### src/rtl/alu_pkg.sv
// alu_pkg: alu command codes, default datapath widths and scheduler state encodings.
package alu_pkg;
   localparam int DEF_WIDTH = 32;
   localparam int DEF_CMD_W = 4;
   typedef enum logic [DEF_CMD_W-1:0] {
      OP_NOP = 4'd0,
      OP_ADD = 4'd1,
      OP_SUB = 4'd2,
      OP_AND = 4'd3,
      OP_OR  = 4'd4,
      OP_XOR = 4'd5
   } op_e;
   typedef enum logic [2:0] {
      S_IDLE      = 3'd0,
      S_ISSUE     = 3'd1,
      S_WAIT_BUSY = 3'd2,
      S_WAIT_DONE = 3'd3,
      S_RESP      = 3'd4
   } state_e;
endpackage

### src/rtl/alu_scheduler_arb.sv
// rr_arbiter: combinational round-robin pick; the search starts just after the last grant.
module rr_arbiter #(
   parameter int NREQ = 4
) (
   input  logic [NREQ-1:0]         req_i,
   input  logic [$clog2(NREQ)-1:0] ptr_i,
   output logic [NREQ-1:0]         gnt_o,
   output logic [$clog2(NREQ)-1:0] idx_o,
   output logic                    any_o
);
   localparam int IW = $clog2(NREQ);
   logic [IW-1:0] j;
   // Walk from farthest to nearest so the closest requester after ptr wins.
   always_comb begin
      j     = '0;
      idx_o = '0;
      for (int k = NREQ; k >= 1; k--) begin
         j = IW'((int'(ptr_i) + k) % NREQ);
         if (req_i[j]) idx_o = j;
      end
   end
   assign any_o = |req_i;
   assign gnt_o = any_o ? NREQ'(1) << idx_o : '0;
endmodule

### src/rtl/alu_scheduler.sv
// alu_scheduler: shares one single-issue alu among NREQ requesters with round-robin
// arbitration, sequences the alu handshake per job and bounds each job with a timeout.
module alu_scheduler
   import alu_pkg::*;
#(
   parameter int NREQ    = 4,
   parameter int WIDTH   = DEF_WIDTH,
   parameter int CMD_W   = DEF_CMD_W,
   parameter int TIMEOUT = 64
) (
   input  logic                  clk,
   input  logic                  reset_n,
   input  logic [NREQ-1:0]       req_valid,
   input  logic [NREQ*WIDTH-1:0] req_a,
   input  logic [NREQ*WIDTH-1:0] req_b,
   input  logic [NREQ*CMD_W-1:0] req_cmd,
   output logic [NREQ-1:0]       req_accept,
   output logic [NREQ-1:0]       rsp_valid,
   output logic [WIDTH-1:0]      rsp_result,
   output logic                  rsp_err,
   output logic [WIDTH-1:0]      alu_a,
   output logic [WIDTH-1:0]      alu_b,
   output logic [CMD_W-1:0]      alu_cmd,
   input  logic                  alu_ready,
   input  logic                  alu_valid,
   input  logic [WIDTH-1:0]      alu_result
);
   localparam int IW = $clog2(NREQ);
   localparam int CW = $clog2(TIMEOUT + 1);
   localparam logic [CMD_W-1:0] NOP = CMD_W'(OP_NOP);

   state_e            state_q, state_d;
   logic [IW-1:0]     ptr_q, ptr_d, id_q, id_d, gnt_idx;
   logic [NREQ-1:0]   acc_q, acc_d, rsp_q, rsp_d, gnt, id_vec;
   logic [WIDTH-1:0]  a_q, a_d, b_q, b_d, res_q, res_d;
   logic [CMD_W-1:0]  cmd_q, cmd_d;
   logic [CW-1:0]     cnt_q, cnt_d, cnt_inc;
   logic              err_q, err_d, any, tmo;
   logic [WIDTH-1:0]  a_arr [NREQ];
   logic [WIDTH-1:0]  b_arr [NREQ];
   logic [CMD_W-1:0]  c_arr [NREQ];

   for (genvar i = 0; i < NREQ; i++) begin : g_slice
      assign a_arr[i] = req_a[i*WIDTH +: WIDTH];
      assign b_arr[i] = req_b[i*WIDTH +: WIDTH];
      assign c_arr[i] = req_cmd[i*CMD_W +: CMD_W];
   end

   rr_arbiter #(.NREQ(NREQ)) u_arb (
      .req_i (req_valid),
      .ptr_i (ptr_q),
      .gnt_o (gnt),
      .idx_o (gnt_idx),
      .any_o (any)
   );

   assign id_vec  = NREQ'(1) << id_q;
   assign cnt_inc = (cnt_q == CW'(TIMEOUT)) ? cnt_q : cnt_q + 1'b1;
   assign tmo     = cnt_inc == CW'(TIMEOUT);

   always_comb begin
      state_d = state_q;
      ptr_d   = ptr_q;
      id_d    = id_q;
      a_d     = a_q;
      b_d     = b_q;
      cmd_d   = cmd_q;
      cnt_d   = cnt_q;
      acc_d   = '0;
      rsp_d   = '0;
      res_d   = '0;
      err_d   = 1'b0;
      case (state_q)
         S_IDLE: if (any) begin
            state_d = S_ISSUE;
            a_d     = a_arr[gnt_idx];
            b_d     = b_arr[gnt_idx];
            cmd_d   = c_arr[gnt_idx];
            id_d    = gnt_idx;
            ptr_d   = gnt_idx;
            acc_d   = gnt;
         end
         S_ISSUE: if (alu_ready) begin
            state_d = S_WAIT_BUSY;
            cmd_d   = NOP;
            cnt_d   = '0;
         end
         S_WAIT_BUSY: begin
            cnt_d = cnt_inc;
            if (!alu_ready) state_d = S_WAIT_DONE;
            else if (tmo) begin
               state_d = S_RESP;
               rsp_d   = id_vec;
               err_d   = 1'b1;
            end
         end
         S_WAIT_DONE: begin
            cnt_d = cnt_inc;
            if (alu_ready && alu_valid) begin
               state_d = S_RESP;
               rsp_d   = id_vec;
               res_d   = alu_result;
            end else if (tmo) begin
               state_d = S_RESP;
               rsp_d   = id_vec;
               err_d   = 1'b1;
            end
         end
         default: state_d = S_IDLE;
      endcase
   end

   always_ff @(posedge clk or negedge reset_n) begin
      if (!reset_n) begin
         state_q <= S_IDLE;
         ptr_q   <= IW'(NREQ - 1);
         id_q    <= '0;
         a_q     <= '0;
         b_q     <= '0;
         cmd_q   <= NOP;
         cnt_q   <= '0;
         acc_q   <= '0;
         rsp_q   <= '0;
         res_q   <= '0;
         err_q   <= 1'b0;
      end else begin
         state_q <= state_d;
         ptr_q   <= ptr_d;
         id_q    <= id_d;
         a_q     <= a_d;
         b_q     <= b_d;
         cmd_q   <= cmd_d;
         cnt_q   <= cnt_d;
         acc_q   <= acc_d;
         rsp_q   <= rsp_d;
         res_q   <= res_d;
         err_q   <= err_d;
      end
   end

   assign req_accept = acc_q;
   assign rsp_valid  = rsp_q;
   assign rsp_result = res_q;
   assign rsp_err    = err_q;
   assign alu_a      = a_q;
   assign alu_b      = b_q;
   assign alu_cmd    = cmd_q;
endmodule

### config.mk
export PLATFORM = asap7
export DESIGN_NAME = alu_scheduler
export DESIGN_NICKNAME = d
export VERILOG_FILES = /design/src/rtl/alu_pkg.sv /design/src/rtl/alu_scheduler_arb.sv /design/src/rtl/alu_scheduler.sv
export SDC_FILE = /design/constraint.sdc
export NUM_CORES = 1
export LEC_CHECK = 0
export BUFFER_PORTS_ARGS = -buffer_cell BUFx2_ASAP7_75t_R
export CORE_MARGIN = 0.75
export CORE_UTILIZATION = 53
export CORNER = BC
export CTS_BUF_LIST = BUFx8_ASAP7_75t_R
export CTS_CLUSTER_SIZE = 20
export DETAILED_ROUTE_END_ITERATION = 7
export PLACE_DENSITY = 0.9
export SLEW_MARGIN = 20
export SYNTH_ARGS = -nofsm -noshare
export SYNTH_HDL_FRONTEND = slang
export SYNTH_SLANG_ARGS = --single-unit
### constraint.sdc
# times in ps, capacitances in fF
create_clock -name clk -period 340 [get_ports clk]
set_input_delay 68 -clock clk [delete_from_list [all_inputs] [get_ports clk]]
set_output_delay 68 -clock clk [all_outputs]
set_load 1 [all_outputs]
# Word level (Yosys, flattened, before mapping)
# Cells that the tools add are included.
[totals]
out_inout_bits = 109
regBits = 123
elab_cells = 86
input_bits = 312
[op_classes]
n_addsub = 5
magnitude_cmp = 5
reduce_logical = 10
bitwise = 1
shift = 2
n_mux = 45
n_eq_ne = 7
[ops]
columns = ["operator", "n"]
rows = [
  ["$mux W32", 6],
  ["$bmux W32 S2", 2],
  ["$mux W4", 9],
  ["$pmux W4 S2", 2],
  ["$mux W3", 5],
  ["$eq A7 B7 Y1 const B", 2],
  ["$mux W7", 2],
  ["$pmux W7 S2", 1],
  ["$lt A2 B3 Y1 const B", 4],
  ["$pmux W3 S4", 1],
  ["$bmux W1 S2", 4],
  ["$bmux W4 S2", 1],
  ["$mux W2", 4],
  ["$shl A1 B2 Y4 const A", 2],
  ["$add A7 B1 Y7 const B", 1],
  ["$mux W1", 7],
  ["$eq A3 B2 Y1 const B", 2],
  ["$reduce_and A2 Y1", 3],
  ["$add A2 B1 Y2 const B", 2],
  ["$add A2 B2 Y2 const B", 2],
  ["$reduce_bool A2 Y1", 2],
  ["$reduce_or A4 Y1", 1],
  ["$eq A3 B1 Y1 const B", 1],
  ["$ge A3 B3 Y1 const B", 1],
  ["other kinds (8)", 8],
]

# Logic depth before layout (Yosys ltp)
# Gate-level depths: netlist (run 1).
[logic_depth]
word_depth = 13
ltp_mapped = 9
ltp_nobuf = 6

# Hierarchy
# From an unflattened synthesis (run 1), not the netlist that was laid out.
[hier_totals]
hier_cells = 1050
hier_area_um2 = 119.906
[modules_own_cells]
columns = ["mod", "seq_area_each_um2", "area_per_inst_um2", "cells_per_inst", "n_inst"]
rows = [
  ["alu_scheduler", 46.627, 116.378, 1014, 1],
  ["rr_arbiter", 0.000, 3.528, 36, 1],
]

# Worst setup path before layout (run 1)
# OpenSTA, ideal clock, no wires.
[synth_timing]
path_type = "in2reg"
start = "input req_valid[3]"
end = "register cmd_q[0], in the netlist alu_cmd[0]"
path_buffers = 3
arrival_ps = 204.3
path_stages = 9
slack_ps = 120.9
required_time_ps = 325.2
setup_ps = 14.8
path_cell_list = "INVx1 -> AO21x1 -> AO21x1 -> BUFx6f -> NAND2x2 -> BUFx6f -> BUFx6f -> AO21x1 -> AO221x2"
[synth_between]
elab_chain_cells = 12
elab_cells_between_ends = 21
cone_classes = "eq/ne: 1; mux: 17; bitwise: 1; reduce/logical: 2"
[synth_lines]
columns = ["item", "line", "text"]
rows = [
  ["from (decl)", "alu_scheduler.sv:13", "input logic [NREQ-1:0] req_valid,"],
  ["$bmux W1 S2", "alu_scheduler_arb.sv:19", "if (req_i[j]) idx_o = j;"],
  ["$mux W1 (implied by the code)", "alu_scheduler_arb.sv:19", ""],
  ["$mux W2 (4 in series)", "alu_scheduler_arb.sv:19", ""],
  ["$not A2 Y3 (implied by the code)", "alu_scheduler.sv:78", "cmd_d = c_arr[gnt_idx];"],
  ["$bmux W4 S2", "alu_scheduler.sv:78", ""],
  ["$mux W4 (implied by the code) (2 in series)", "alu_scheduler.sv:78", ""],
  ["$mux W4", "alu_scheduler.sv:74", "S_IDLE: if (any) begin"],
  ["$pmux W4 S2", "alu_scheduler.sv:73", "case (state_q)"],
  ["to (signal assigned)", "alu_scheduler.sv:132", "cmd_q <= cmd_d;"],
  ["to (decl)", "alu_scheduler.sv:36", "logic [CMD_W-1:0] cmd_q, cmd_d;"],
]
# Several ways; a longest one is shown, not always the timed one. The select of a mux whose other input is x is not followed.
# A chain may end at the register's enable or synchronous reset.

# Worst setup path after layout (run 1)
[layout_timing]
start = "register ptr_q[1]"
end = "register a_q[2], in the netlist alu_a[2]"
[layout_between]
elab_chain_cells = 11
elab_cells_between_ends = 20
cone_classes = "add/sub: 4; mux: 15; bitwise: 1"
[layout_lines]
columns = ["item", "line", "text"]
rows = [
  ["from (decl)", "alu_scheduler.sv:33", "logic [IW-1:0] ptr_q, ptr_d, id_q, id_d, gnt_idx;"],
  ["from (signal assigned)", "alu_scheduler.sv:116", "ptr_q <= IW'(NREQ - 1);"],
  ["from (signal assigned)", "alu_scheduler.sv:128", "ptr_q <= ptr_d;"],
  ["$add A2 B1 Y2", "alu_scheduler_arb.sv:18", "j = IW'((int'(ptr_i) + k) % NREQ);"],
  ["$bmux W1 S2", "alu_scheduler_arb.sv:19", ""],
  ["$mux W1 (implied by the code)", "alu_scheduler_arb.sv:19", ""],
  ["$mux W2 (3 in series)", "alu_scheduler_arb.sv:19", ""],
  ["$mux W2 *", "alu_scheduler_arb.sv:19", ""],
  ["$not A2 Y3 (implied by the code) *", "alu_scheduler.sv:76", "a_d = a_arr[gnt_idx];"],
  ["$bmux W32 S2 *", "alu_scheduler.sv:76", ""],
  ["$mux W32 (implied by the code) * (2 in series)", "alu_scheduler.sv:76", ""],
  ["to (signal assigned)", "alu_scheduler.sv:118", "a_q <= '0;"],
  ["to (signal assigned)", "alu_scheduler.sv:130", "a_q <= a_d;"],
  ["to (decl)", "alu_scheduler.sv:35", "logic [WIDTH-1:0] a_q, a_d, b_q, b_d, res_q, res_d;"],
]
# Every way passes the cells marked *; elsewhere a longest branch is shown, timed or not. The select of a mux whose other input is x is not followed.

==> impl_metrics.yaml, run 1 <==
floorplan:
  initial_core_util_pct: 53.5
  fp.dieW_um: 15.9
  core_area_um2: 206
  rows: 53
  die_h_um: 15.9
  io_pins: 421
  die_area_um2: 253
placed_design:
  dp_hpwl_mm: 2.43
  place_congestion: 0.590
  io_buffers: 420
global_route:
  grt_use_total_pct: 15.2
  grt_start_max_net_pins: 80
  overflow: 0
  grt_pass1_vias: 9830
  grt_pass1_wl_mm: 4.82
logic_synthesis:
  ys_ff_latch: 123
  yosys_warnings: 1
  syn_area_um2: 110
  syn_inst: 841
  avgSynthCellArea_um2: 0.131
  ys_types: 31
  async_flop_share_pct: 100
  synth_common_cells: "AND3x1 (127), OA21x2 (124), DFFASRHQNx1 (123)"
  synthFlopType: "DFFASRHQNx1"
  yosysTopAreaCell: "DFFASRHQNx1"
  ys_seq_area_share_pct: 42.4
  yosys-top-cells-area: "DFFASRHQNx1 (42%), OA21x2 (12%), AND3x1 (10%)"
  synth_top_area_share_pct: 42.4
  yosysMostFrequentCell: "AND3x1"
setup_path:
  crit_chain: "INVx2 > AO21x1 > AO32x1 > AND2x4 > BUFx3 > AO221x1"
  cpPeakStageDelay_ps: 58
  rr_endpoint: "alu_a[2]"
  critPathKind: "reg -> reg"
  worstSetupStartpointType: "register"
  cp_slowest_cell: "DFFASRHQNx1"
  reg2regPathDepth: 6
  cp_top_family: "compound AO/OA/AOI/OAI gates"
  worstPathMaxFanout: 79
  critical_path_arrival_ps: 328
  cp.depth: 6
  path_buf_inv: 2
  reg2reg_setup_slack_ps: 54
  r2r-start: "ptr_q[1]"
  endpoint_kind: "register"
  worstSetupStartpoint: "ptr_q[1]"
  worstPathRequired_ps: 382
timing:
  tightest_slew_ps: 168
  rsz0062_at_grt: "no"
  fmax_mhz: 3500
  max_slew_margin_pct: 47.4
  slew_viol_final: 0
  post-route-period-util_pct: 84.1
  fin_hold_ws_ps: 26.4
  fin_setup_tns_ps: 0
  setup_violations: 0
  min_period_ps: 286
  finalHoldViolCount: 0
  skew_ps: 3.41
clocking:
  cts-htree-levels: 4
  cts_tree: "done"
  path_clk_slew_ps: 13
  ctsLongestPathBuffers: 2
  post-cts-setup-buffers: 0
  clock_sinks: 123
  clock_latency_ps: 48
  cts_buffers: 17
  cts_root_buf: "BUFx8"
  cts_hold_buf: 0
  post_cts_resized: 0
status:
  status: "complete, no violations"
cells_and_area:
  fillers: 1091
  n_antenna_cell: 0
  final_nets: 1656
  syn2layout_area_growth_pct: 35.2
  layout-drive-gt1-share_pct: 49.7
pwr:
  power.switching_w: 0.00116
  power.share.switching_pct: 38.6
  p_per_area_nw_per_um2: 20200
  clockPowerShare_pct: 16.3
  power.internal_w: 0.00184
  combPwrFrac_pct: 57.0
  vdd_ir_drop_max_mv: 5.24
  seq_power_share_pct: 26.7
  leakagePower_nw: 78.1
route:
  wl_mm: 3.21
  drtIter0Drc: 308
  dr.pass1.iters: 4
  antenna_left: 0
  drc: 0
  vias_per_cell: 7.07
  vias: 10300
  wl_per_cell_um: 2.20
min_path:
  hp-class: "in -> async"
job:
  maxCapViolations: 0
## worst reg2reg max path, stage by stage, from the launching register on
cell	delay (ps)
DFFASRHQNx1	58
INVx2	12
AO21x1	17
AO32x1	31
AND2x4	34
BUFx3	95
AO221x1	33
## flip-flops by register name, indices dropped and copies added (netlist names)
signal	count
alu_a	32
ptr_q	2
id_q	2
req_accept	4
alu_b	32
rsp_valid	4
rsp_err	1
alu_cmd	4
rsp_result	32
cnt_q	7
state_q	3
## worst max path at each step
stage / slack, ps / endpoint
after detailed placement: 57 / alu_b[9]
after CTS: 77 / alu_b[0]
after global placement: 61 / alu_b[16]
after global routing: 54 / alu_a[19]
after floorplan: 121 / alu_cmd[0]
final: 54 / alu_a[2]
## layout make-up
type | instances | area, µm² | share of cell area (%)
clock inverters | 15 | 1.41 | 0.952
multi-input cells | 519 | 51.3 | 34.6
inverters | 124 | 5.47 | 3.68
clock buffers | 17 | 2.97 | 2.00
flip-flops and latches | 123 | 46.6 | 31.4
tie cells | 123 | 5.38 | 3.62
repair buffers | 436 | 32.3 | 21.7
well taps | 106 | 3.09 | 2.08
## through the flow
stage / worst slack, ps / util [%] / total power [W] / cell area [µm²] / instances
after floorplan: 121 / - / 0.00217 / 115 / 963
after global placement: 61.5 / 70.1 / 0.00247 / 144 / 1431
after detailed placement: 56.8 / 70.1 / 0.00250 / 144 / 1431
after CTS: 76.5 / 72.3 / 0.00298 / 149 / 1463
after global routing: 54.0 / 72.3 / 0.00309 / 149 / 1463
final: 53.9 / 72.3 / 0.00300 / 149 / 1463
## metal layers
layer  vias to the layer above  GRT usage, %  wire [µm]  share of wire, %
M1                        3809             -          -                 -
M2                        5212          32.1        937                29
M3                        1069          29.0       1450                45
M4                         255          7.35        574                18
M5                           0          6.78        250               7.8
M6                           0             0          0                 0
M7                           -             0          0                 0
## placed cells by master (no fill, tap or decap), drive strengths merged, types with 3 or more instances in the layout
| cell type | count |
|---|---|
| AND2 | 62 |
| AND3 | 131 |
| AO21 | 69 |
| AO221 | 40 |
| AO32 | 31 |
| AOI21 | 3 |
| BUF | 453 |
| DFFASRHQN | 123 |
| INV | 138 |
| NAND2 | 9 |
| OA21 | 124 |
| OAI21 | 3 |
| OR2 | 4 |
| OR3 | 34 |
| TIEHI | 123 |
## logic make-up (layout without fill, tap and decap cells)
family	Yosys count	count (layout)	share of synthesized area, %
buffers and inverters	198	592	10.8
xor gates and xnor gates	2	2	0.292
and+or+nand+nor	245	245	19.9
other	1	123	0.0398
DFF	123	123	42.4
AOI/OAI and AO/OA	272	272	26.5
## power groups by stage
stage / sequential (W) / clock, W / combinational (W)
after floorplan: 0.000801 / 0 / 0.00137
after global placement: 0.000806 / 0 / 0.00167
after detailed placement: 0.000810 / 0 / 0.00169
after CTS: 0.000800 / 0.000492 / 0.00169
after global routing: 0.000808 / 0.000509 / 0.00177
final: 0.000799 / 0.000489 / 0.00171
No activity file was read; power rests on OpenSTA's default activity.
==> inputs of run 2 (changes only) <==
--- a/config.mk
+++ b/config.mk
@@ -5,14 +5,15 @@
 export SDC_FILE = /design/constraint.sdc
 export NUM_CORES = 1
 export LEC_CHECK = 0
+export ABC_AREA = 1
 export BUFFER_PORTS_ARGS = -buffer_cell BUFx2_ASAP7_75t_R
 export CORE_MARGIN = 0.75
-export CORE_UTILIZATION = 53
+export CORE_UTILIZATION = 52
 export CORNER = BC
 export CTS_BUF_LIST = BUFx8_ASAP7_75t_R
 export CTS_CLUSTER_SIZE = 20
 export DETAILED_ROUTE_END_ITERATION = 7
-export PLACE_DENSITY = 0.9
+export PLACE_DENSITY = 0.86
 export SLEW_MARGIN = 20
 export SYNTH_ARGS = -nofsm -noshare
 export SYNTH_HDL_FRONTEND = slang
==> constraint.sdc (replaced) <==
# times in ps, capacitances in fF
create_clock -name clk -period 270 [get_ports clk]
set_input_delay 54 -clock clk [delete_from_list [all_inputs] [get_ports clk]]
set_output_delay 54 -clock clk [all_outputs]
set_load 1 [all_outputs]
==> run 2 against run 1 <==
  * The run now ends with setup timing unresolved
  * Power up 130%
  * Non-clock buffer count up 55
  * Clock power up 45%
  * Cell count up 21%
  * First-iteration DRC count down 43%
  * Die area up 20%
  * Largest cell class unchanged
  * Core utilization up 1.1 points
  * Sequential power up 41%
==> impl_metrics.yaml, run 2 <==
route:
  wl_m4_um: 655
  vias_per_cell: 6.64
  drtIter0Drc: 175
  wl_per_cell_um: 2.07
  dr.pass1.iters: 4
  antenna_left: 0
  vias: 11700
  wl_mm: 3.65
  drc: 0
  route.m3.wl_mm: 1.75
  m2_length_mm: 1.07
global_route:
  grt_start_max_net_pins: 61
  overflow: 0
  grt_pass1_wl_mm: 5.51
  grt_pass1_vias: 11400
  grt_use_total_pct: 14.0
setup_path:
  worstSetupStartpointType: "register"
  endpoint_kind: "register"
  critPathKind: "reg -> reg"
  worstPathMaxFanout: 41
  cpPeakStageDelay_ps: 47
  critical_path_arrival_ps: 325
  crit_chain: "BUFx6f > BUFx12f > NAND2x1 > OAI21x1 > NAND2x1 > NAND2x1 > AOI21x1 > NAND2x2 > BUFx6f > AND3x4 > OAI21x1 > AOI21x1"
  path_buf_inv: 3
  cp_slowest_cell: "DFFASRHQNx1"
  cp_top_family: "simple AND/OR/NAND/NOR gates"
  worstPathRequired_ps: 313
  path_common_cell: "NAND2x1"
floorplan:
  core_area_um2: 249
  die_area_um2: 305
  io_pins: 421
  rows: 58
  die_h_um: 17.5
  initial_core_util_pct: 53.0
  fp.dieW_um: 17.5
logic_synthesis:
  ys_types: 25
  syn_area_um2: 132
  synth_top_area_share_pct: 35.2
  yosysMostFrequentCell: "INVx1"
  synth_common_cells: "INVx1 (236), AOI21x1 (150), NOR2x1 (136)"
  yosys_warnings: 1
  yosys-top-cells-area: "DFFASRHQNx1 (35%), AOI21x1 (13%), NOR2x1 (9.0%)"
  yosysTopAreaCell: "DFFASRHQNx1"
  synthFlopType: "DFFASRHQNx1"
  async_flop_share_pct: 100
  ys_seq_area_share_pct: 35.2
  ys_ff_latch: 123
  avgSynthCellArea_um2: 0.123
  syn_inst: 1077
cells_and_area:
  final_nets: 1951
  multiInputGateArea_um2: 70.0
  fin_util_pct: 73.3
  regArea_um2: 46.6
  final_cell_mix: "BUFx2 (419), INVx1 (234), AOI21x1 (150)"
  layout-drive-gt1-share_pct: 33.9
  layout_commonest_cell: "BUFx2"
  syn2layout_area_growth_pct: 38.2
  fin_area_um2: 183
  n_antenna_cell: 0
  fillers: 1191
pwr:
  power_w: 0.00696
  leakagePower_nw: 92.6
  vdd_ir_drop_max_mv: 23.6
  p_per_area_nw_per_um2: 38000
timing:
  fmax_mhz: 3550
  max_slew_margin_pct: 58.5
  post-route-period-util_pct: 104
  min_period_ps: 282
  setup_violations: 14
  finalHoldViolCount: 0
  setup_slack_ps: -11.8
  tightest_slew_ps: 133
  slew_viol_final: 0
  fin_setup_tns_ps: -45.9
  rsz0062_at_grt: "yes"
  skew_ps: 3.25
placed_design:
  io_buffers: 420
  place_congestion: 0.583
  dpl-instance-area_um2: 172
  dp_hpwl_mm: 2.78
job:
  maxCapViolations: 0
status:
  violations: "setup timing"
  status: "complete, but fails checks"
clocking:
  path_clk_slew_ps: 16
  cts_tree: "done"
  cts-htree-levels: 4
  clock_sinks: 123
  clock_latency_ps: 49
  cts_buffers: 17
  cts_root_buf: "BUFx8"
  ctsLongestPathBuffers: 2
min_path:
  hp-class: "in -> reg"
==> run 2: cell count changes after synthesis, sizes merged, moves of 31 or more <==
cell and delta:
OA21 -120, AND3 -44, AO221 -40, OR3 -33
AND2 -53, OAI21 +97, NAND3 +61, INV +112
AOI21 +147, NOR2 +140, AO32 -31
==> run 2: what timing repair did <==
item | CTS | global route
endpoints found under the hold margin | 0 | 0
setup buffers | 0 | 22
setup endpoints to repair | 26 | 69
resized for setup | 1 | 27
hold buffers | 0 | 0
gates cloned | 0 | 6
pin swaps | 0 | 35
==> run 2: logic make-up (layout without fill, tap and decap cells) <==
family / count (synthesis) / after routing / share of synthesized area (%)
AOI/OAI and AO/OA: 304 / 304 / 25.7
and+or+nand+nor: 340 / 340 / 26.5
other: 1 / 123 / 0.0331
xor gates and xnor gates: 3 / 3 / 0.375
buffers and inverters: 306 / 759 / 12.2
DFF: 123 / 123 / 35.2
==> run 2: through the flow <==
step,cells,hold WS [ps],setup WS (ps)
floorplan,1199,28.2,14.2
global placement,1709,40.9,2.63
detailed placement,1709,42.2,1.72
CTS,1741,11.8,-2.06
global route,1768,10.7,-12.0
finish,1768,11.9,-11.8
==> run 2: cell type report <==
class                      count  share of cell area (%)
clock inverter                15                    1.98
tie                          123                    2.94
multi-input combinational    647                    38.3
tap                          116                    1.85
sequential                   123                    25.5
inverter                     236                    5.68
timing repair buffer         491                    22.1
clock buffer                  17                    1.63
==> run 2: path summary, 6_finish.rpt <==
kind	slack, ps	endpoint	from	depth (start not counted)
min	12	rsp_result[30]	alu_result[30]	2
max reg2reg	-12	alu_b[30]	ptr_q[0]	12
min reg2reg	42	cnt_q[1]	cnt_q[1]	1
max	-12	alu_b[30]	ptr_q[0]	12
min in group asynchronous	18	alu_a[16]	reset_n	1
max in group asynchronous	178	rsp_valid[1]	reset_n	2
==> run 2: power breakdown <==
part | internal [W] | leakage (nW) | switching [W]
clock network | 0.000337 | 4.05 | 0.000373
logic | 0.00207 | 75.0 | 0.00304
registers | 0.000975 | 13.6 | 0.000154
==> run 2: metal layers <==
layer | up-vias | share of wire [%] | global-route usage [%]
M1 | 4400 | - | -
M2 | 5991 | 29 | 30.0
M3 | 1127 | 48 | 27.8
M4 | 221 | 18 | 6.88
M5 | 0 | 4.8 | 4.41
M6 | 0 | 0 | 0
M7 | - | 0 | 0
==> run 2: worst reg2reg max path, stage delays in order, from the launching register on <==
cell and delay [ps]:
DFFASRHQNx1 47, BUFx6f 21, BUFx12f 15, NAND2x1 12, OAI21x1 13, NAND2x1 12
NAND2x1 9, AOI21x1 19, NAND2x2 13, BUFx6f 19, AND3x4 77, OAI21x1 11
AOI21x1 9
==> inputs of run 3 (changes only) <==
--- a/config.mk
+++ b/config.mk
@@ -5,15 +5,14 @@
 export SDC_FILE = /design/constraint.sdc
 export NUM_CORES = 1
 export LEC_CHECK = 0
-export ABC_AREA = 1
 export BUFFER_PORTS_ARGS = -buffer_cell BUFx2_ASAP7_75t_R
 export CORE_MARGIN = 0.75
-export CORE_UTILIZATION = 52
+export CORE_UTILIZATION = 49
 export CORNER = BC
 export CTS_BUF_LIST = BUFx8_ASAP7_75t_R
 export CTS_CLUSTER_SIZE = 20
 export DETAILED_ROUTE_END_ITERATION = 7
-export PLACE_DENSITY = 0.86
+export PLACE_DENSITY = 0.85
 export SLEW_MARGIN = 20
 export SYNTH_ARGS = -nofsm -noshare
 export SYNTH_HDL_FRONTEND = slang
==> run 3 against run 2 <==
  * Final area fell by 18%
  * Flip-flop and latch count did not move
  * Largest power group unchanged
  * Fmax rose by 15%
  * Clock-buffer cell count grew 1
  * Non-clock buffer count down 48
  * Largest cell class unchanged
  * Sequential share of layout area up 5.7 points
  * Sequential power is 11% lower
  * Clock skew grew 0.094 ps
  * The run now ends clean
  * Critical endpoint is now alu_b[22]
==> impl_metrics.yaml, run 3 (synthesis results as in run 1) <==
cells_and_area:
  layout-drive-gt1-share_pct: 50.0
  syn2layout_area_growth_pct: 36.0
  final_nets: 1663
  layout_commonest_cell: "BUFx2"
  n_antenna_cell: 0
  final_cell_mix: "BUFx2 (419), AND3x1 (127), OA21x2 (124)"
  fin_util_pct: 67.3
timing:
  rsz0062_at_grt: "no"
  post-route-period-util_pct: 90.7
  skew_ps: 3.34
  max_slew_margin_pct: 65.8
  fmax_mhz: 4080
  tightest_slew_ps: 109
  fin_setup_tns_ps: 0
  min_period_ps: 245
  slew_viol_final: 0
  setup_violations: 0
  finalHoldViolCount: 0
clocking:
  ctsLongestPathBuffers: 2
  cts_buffers: 17
  cts_root_buf: "BUFx8"
  clock_sinks: 123
  cts-htree-levels: 4
  cts_tree: "done"
  post_cts_resized: 0
  post-cts-setup-buffers: 0
  path_clk_slew_ps: 13
  cts_hold_buf: 0
  clock_latency_ps: 48
setup_path:
  path_common_cell: "AO32x1"
  rr_endpoint: "alu_b[22]"
  reg2reg_setup_slack_ps: 25
  critPathKind: "reg -> reg"
  cp_slowest_cell: "DFFASRHQNx1"
  worstPathRequired_ps: 312
  cpPeakStageDelay_ps: 59
  worstSetupStartpointType: "register"
  critical_path_arrival_ps: 287
  r2r-start: "ptr_q[1]"
  endpoint_kind: "register"
  crit_chain: "INVx2 > AO21x1 > AO32x1 > AND2x4 > BUFx6f > AO32x1 > OR3x1"
  worstPathMaxFanout: 41
  reg2regPathDepth: 7
route:
  wl_per_cell_um: 2.16
  drtIter0Drc: 285
  vias_per_cell: 6.97
  wl_mm: 3.18
  dr.pass1.iters: 4
  vias: 10300
  drc: 0
  antenna_left: 0
floorplan:
  initial_core_util_pct: 49.5
  io_pins: 421
  die_area_um2: 271
  core_area_um2: 222
  fp.dieW_um: 16.5
  die_h_um: 16.5
  rows: 55
min_path:
  hp-class: "in -> async"
global_route:
  grt_use_total_pct: 13.9
  grt_pass1_wl_mm: 4.73
  grt_pass1_vias: 9610
  overflow: 0
  grt_start_max_net_pins: 66
placed_design:
  place_congestion: 0.601
  dp_hpwl_mm: 2.45
  io_buffers: 420
pwr:
  p_per_area_nw_per_um2: 25400
  vdd_ir_drop_max_mv: 9.18
  leakagePower_nw: 79.2
status:
  status: "complete, no violations"
job:
  maxCapViolations: 0
==> run 3: power breakdown <==
group	switching (W)	internal (W)
Sequential	0.0000949	0.000913
Clock	0.000302	0.000328
Combinational	0.00106	0.00111
==> run 3: area by class of cell <==
class                   instances  area [µm²]
tie cells                     123        5.38
repair buffers                443        33.2
fillers                      1254        72.6
clock inverters                14        1.15
inverters                     124        5.47
well taps                     110        3.21
multi-input cells             519        51.3
clock buffers                  18        3.15
flip-flops and latches        123        46.6
==> run 3: worst max-delay path, delay by kind of cell, from the launching register on <==
kind                   cells  cell delay [ps]
buffers and inverters      2               32
AO/OA/AOI/OAI              3               81
flip-flops                 1               59
AND/OR/NAND/NOR            2               45
==> run 3: worst max path at each step <==
stage                  to  slack [ps]          from
3_3_place_gp     alu_b[7]          32  req_valid[3]
4_1_cts          alu_a[7]          38      ptr_q[1]
2_1_floorplan  alu_cmd[3]          58      ptr_q[1]
3_5_place_dp     alu_b[6]          31  req_valid[3]
6_report        alu_b[22]          25      ptr_q[1]
5_1_grt          alu_b[6]          24      ptr_q[1]
==> run 3: layer usage <==
layer	track usage, %	up-vias	routed length [µm]
M7	0	-	0
M6	0	0	0
M5	5.73	2	225
M4	7.52	246	595
M3	26.0	1027	1410
M2	29.5	5177	949
M1	-	3823	-
==> run 3: per-stage QoR <==
stage	area (µm²)	cells	hold WS (ps)	setup slack (ps)	power [W]
floorplan	115	963	28.2	57.7	0.00273
global placement	145	1442	41.9	32.3	0.00315
CTS	149	1474	16.5	37.9	0.00380
global route	149	1474	15.3	24.3	0.00393
detailed placement	145	1442	42.0	30.6	0.00317
finish	149	1474	15.8	25.0	0.00380
